==> src/rtl/signed_product_accumulator.sv <==
// signed_product_accumulator
//   Registered consumer for the 4x4 Baugh-Wooley multiplier. Accumulates a
//   run of signed 8-bit products into an ACC_W-bit signed sum. The finished
//   sum is presented on a valid/ready handshake with a term count and a
//   sticky signed-overflow flag.
//
//   Optional feature macro: SIGNED_ACC_SATURATE_EN
//     defined   - overflowing additions clamp to the signed max/min
//     undefined - overflowing additions wrap modulo 2^ACC_W
//
//   Ports
//     clk        in   rising-edge clock
//     rst        in   asynchronous active-high reset
//     prod       in   [7:0] signed product (two's complement)
//     prod_valid in   prod is valid this cycle
//     prod_last  in   prod is the final term of the current sum
//     prod_ready out  block can accept prod this cycle (registered)
//     acc_out    out  [ACC_W-1:0] signed accumulator value
//     acc_valid  out  acc_out holds a completed sum (registered)
//     acc_ready  in   downstream accepts the completed sum
//     term_count out  [CNT_W-1:0] terms in the current sum, saturating
//     ovf        out  sticky signed overflow for the current sum
module signed_product_accumulator #(
    parameter int ACC_W = 16,
    parameter int CNT_W = 4
) (
    input  logic             clk,
    input  logic             rst,
    input  logic [7:0]       prod,
    input  logic             prod_valid,
    input  logic             prod_last,
    output logic             prod_ready,
    output logic [ACC_W-1:0] acc_out,
    output logic             acc_valid,
    input  logic             acc_ready,
    output logic [CNT_W-1:0] term_count,
    output logic             ovf
);

    typedef enum logic {
        ACCUM,
        HOLD
    } state_t;

    state_t state;

    logic [ACC_W-1:0] prod_ext;
    logic [ACC_W-1:0] sum;
    logic [ACC_W-1:0] next_acc;
    logic             add_ovf;
    logic             accept;
    logic             drain;

    assign prod_ext = ACC_W'(signed'(prod));
    assign sum      = acc_out + prod_ext;

    // Overflow only when both operands share a sign and the result flips it.
    assign add_ovf  = (acc_out[ACC_W-1] == prod_ext[ACC_W-1]) &&
                      (sum[ACC_W-1] != acc_out[ACC_W-1]);

`ifdef SIGNED_ACC_SATURATE_EN
    // Negative operands overflow toward the minimum, positive toward the maximum.
    always_comb begin
        next_acc = sum;
        if (add_ovf) begin
            next_acc = acc_out[ACC_W-1] ? {1'b1, {(ACC_W-1){1'b0}}}
                                        : {1'b0, {(ACC_W-1){1'b1}}};
        end
    end
`else
    assign next_acc = sum;
`endif

    assign accept = prod_valid & prod_ready;
    assign drain  = acc_valid & acc_ready;

    always_ff @(posedge clk or posedge rst) begin
        if (rst) begin
            state      <= ACCUM;
            acc_out    <= '0;
            term_count <= '0;
            ovf        <= 1'b0;
            acc_valid  <= 1'b0;
            prod_ready <= 1'b1;
        end else begin
            case (state)
                ACCUM: begin
                    if (accept) begin
                        acc_out <= next_acc;
                        if (term_count != '1) begin
                            term_count <= term_count + CNT_W'(1);
                        end
                        ovf <= ovf | add_ovf;
                        if (prod_last) begin
                            state      <= HOLD;
                            acc_valid  <= 1'b1;
                            prod_ready <= 1'b0;
                        end
                    end
                end
                HOLD: begin
                    if (drain) begin
                        state      <= ACCUM;
                        acc_out    <= '0;
                        term_count <= '0;
                        ovf        <= 1'b0;
                        acc_valid  <= 1'b0;
                        prod_ready <= 1'b1;
                    end
                end
                default: state <= ACCUM;
            endcase
        end
    end

endmodule

==> config.mk <==
export PLATFORM = asap7
export DESIGN_NAME = signed_product_accumulator
export DESIGN_NICKNAME = d
export VERILOG_FILES = /design/src/rtl/signed_product_accumulator.sv
export SDC_FILE = /design/constraint.sdc
export NUM_CORES = 1
export LEC_CHECK = 0
export ABC_AREA = 1
export ABC_CLOCK_PERIOD_IN_PS = 310
export CORE_ASPECT_RATIO = 0.6
export CORE_UTILIZATION = 37
export CORNER = TC
export CTS_BUF_LIST = BUFx8_ASAP7_75t_R
export CTS_CLUSTER_SIZE = 12
export DETAILED_ROUTE_END_ITERATION = 10
export DONT_BUFFER_PORTS = 1
export GPL_TIMING_DRIVEN = 1
export PLACE_DENSITY = 0.55
export SLEW_MARGIN = 5
export SYNTH_ARGS = -nofsm -noshare
export SYNTH_HDL_FRONTEND = slang
export SYNTH_SLANG_ARGS = --single-unit
==> constraint.sdc <==
# times in ps, capacitances in fF
create_clock -name clk -period 310 [get_ports clk]
set_input_delay 46.5 -clock clk [delete_from_list [all_inputs] [get_ports clk]]
set_output_delay 46.5 -clock clk [all_outputs]
set_load 5 [all_outputs]
==> results.py <==
metrics = {
    "layout": {
        "antenna_cells": 0,
        "utilization_pct": 44.3,
        "nNetsFinal": 310,
        "final_cell_mix": "INVx1, NAND2x1, NOR2x1, DFFASRHQNx1, TIEHIx1",
        "drive_gt1_share_pct": 24.4,
        "syn2layout_area_growth_pct": 15.0,
        "fin_cells": 345,
        "num-fill-cells": 440,
        "mostFrequentLayoutCell": "INVx1",
    },
    "status": {
        "status": "complete, no violations",
    },
    "clock_tree": {
        "postCtsSetupBuffers": 0,
        "cts_made_buffers": 3,
        "cts_buffer_depth": 2,
        "cts_tree": "done",
        "clk_latency_ps": 47,
        "postCtsHoldBufs": 0,
        "post_cts_resized": 0,
        "root_buffer": "BUFx8",
        "cts.clk_slew.worst_paths_ps": 18,
        "htreeDepth": 1,
        "cts_sinks": 24,
    },
    "worst_setup_path": {
        "startpoint": "acc_out[0]",
        "cp.arrival_ps": 315,
        "crit_required_ps": 340,
        "criticalPathCategory": "register to register",
        "end_kind": "register",
        "start_kind": "register",
        "worstPathMaxFanout": 3,
        "r2r-start": "acc_out[0]",
    },
    "yosys": {
        "synth.distinct_cells": 27,
        "syn_area_um2": 30.2,
        "synthArstFlopShare_pct": 100,
        "ys_ff_latch": 24,
        "ys_warn_count": 1,
        "ys.flop_type": "DFFASRHQNx1",
        "seq_area_frac_synth_pct": 30.2,
        "synth_top_area_cell": "DFFASRHQNx1",
        "synthDominantCellAreaShare_pct": 30.2,
        "synth_area_leaders": "DFFASRHQNx1, OAI21x1, NAND2x1, NOR2x1, INVx1",
        "synthCells": 249,
        "syn_area_per_cell_um2": 0.121,
    },
    "timing": {
        "fin_worst_skew_ps": 2.67,
        "rsz0062_at_grt": "false",
        "finalSetupViolations": 0,
        "slew_headroom_pct": 62.2,
        "worst_pin_slew_ps": 121,
        "maxSlewViolCount": 0,
        "timing.hold.ws_ps": 7.94,
        "setup_ws_ps": 24.8,
        "fin_setup_tns_ps": 0,
        "fin_crit_ps": 285,
        "finalHoldViolations": 0,
        "fin_crit_sh_pct": 92.0,
        "timing.fmax_ghz": 3.51,
    },
    "floorplanning": {
        "fp.dieH_um": 8.99,
        "start_util_pct": 38.5,
        "row_count": 25,
        "core_um2": 78.4,
        "fp.dieW_um": 13.7,
        "die_area_um2": 123,
        "ios": 36,
    },
    "global_route": {
        "grt-ovfl-total": 0,
        "grt_pass1_wl_um": 975,
        "grt_max_degree": 17,
        "grt_use_total_pct": 6.54,
        "grt_pass1_vias": 1944,
    },
    "power_and_ir_drop": {
        "power_leakage_nw": 22.9,
        "max-vdd-ir-drop_v": 0.00500,
        "p_per_area_mw_per_mm2": 24600,
    },
    "hold_path": {
        "hold_path.class": "primary input to asynchronous set/reset pin",
    },
    "detailed_routing": {
        "wirelength_um": 625,
        "viasPerCell": 6.32,
        "detail_route.first_pass.iterations": 2,
        "antenna_left": 0,
        "drcViolationCount": 0,
        "drt_iter0_drc": 15,
        "vias": 2180,
        "wl_per_cell_um": 1.81,
    },
    "placement": {
        "place_ws_ps": 21.5,
        "hpwl_um": 513,
        "dp_cells": 341,
        "gp_congestion": 0.545,
        "io_buffer_count": 0,
    },
    "job": {
        "cap_viol_max_count": 0,
    },
}
[per-stage QoR]
stage / total power [mW] / instance area [um2]
6_report: 0.855 / 34.7
3_3_place_gp: 0.783 / 34.0
4_1_cts: 0.861 / 34.7
5_1_grt: 0.890 / 34.7
3_5_place_dp: 0.784 / 34.0
2_1_floorplan: 0.685 / 31.2
[registers in the layout (all words and copies together), names as in the netlist]
signal,count
ovf,1
acc_out,16
prod_ready,1
acc_valid,1
term_count,4
state,1
[kinds of logic (layout without fill, tap and decap cells)]
group,Yosys count,in the layout,synth area share [%]
XOR/XNOR,14,14,7.54
other,1,24,0.145
buffers and inverters,55,78,9.77
AO/OA/AOI/OAI,76,76,28.1
AND/OR/NAND/NOR,78,78,23.6
flip-flops,24,24,30.2
adder cells (fa/ha/maj),1,1,0.677
[synthesized netlist by cell type (2+ instances only)]
library cell and n:
AND3x1 2, AO21x1 18, NAND3x1 2, XOR2x1 2
XOR2x2 11, AND2x2 13, OAI22x1 8, AOI21x1 14
INVx1 44, BUFx6f 2, OA21x2 10, AO32x1 2
NOR2x1 28, DFFASRHQNx1 24, NAND2x1 29, OAI21x1 22
INVx2 8
[worst max-delay path: stages (launching register included)]
cell,delay [ps]
DFFASRHQNx1,55
INVx1,13
NAND2x1,19
INVx1,15
FAx1,31
INVx1,22
NAND3x1,32
AOI21x1,21
INVx1,14
NAND2x1,12
AND2x2,22
OAI21x1,11
[area by class of cell]
| class | instances | area [um2] | area share, % |
|---|---|---|---|
| flip-flops and latches | 24 | 9.10 | 26.2 |
| tie cells | 24 | 1.05 | 3.03 |
| clock buffers | 4 | 0.700 | 2.02 |
| multi-input cells | 169 | 18.1 | 52.1 |
| repair buffers | 22 | 1.92 | 5.55 |
| well taps | 50 | 1.46 | 4.20 |
| inverters | 52 | 2.39 | 6.89 |
[metal layers]
layer / GRT usage [%] / part of all wire, % / wire length [um]
M2: 17.9 / 48 / 301
M4: 3.13 / 11 / 70
M6: 0 / 0 / 0
M3: 10.2 / 38 / 235
M7: 0 / 0 / 0
M5: 0.967 / 2.7 / 17
[final timing paths]
check	endpoint	slack, ps	depth (start not counted)
setup reg to reg	acc_out[10]	25	11
hold / removal	term_count[0]	8	1
setup / recovery	acc_out[10]	25	11
hold reg to reg	prod_ready	60	1
max in group asynchronous	acc_out[2]	224	2
min in group clk	state	12	2
[where the power goes]
group | total, mW | switching [mW] | leakage (nW) | internal (mW)
sequential | 0.191 | 0.0395 | 4.04 | 0.152
clock | 0.0758 | 0.0319 | 0.955 | 0.0439
combinational | 0.588 | 0.364 | 17.9 | 0.224
total | 0.855 | 0.436 | 22.9 | 0.419
No activity file was read; power rests on OpenSTA's default activity.
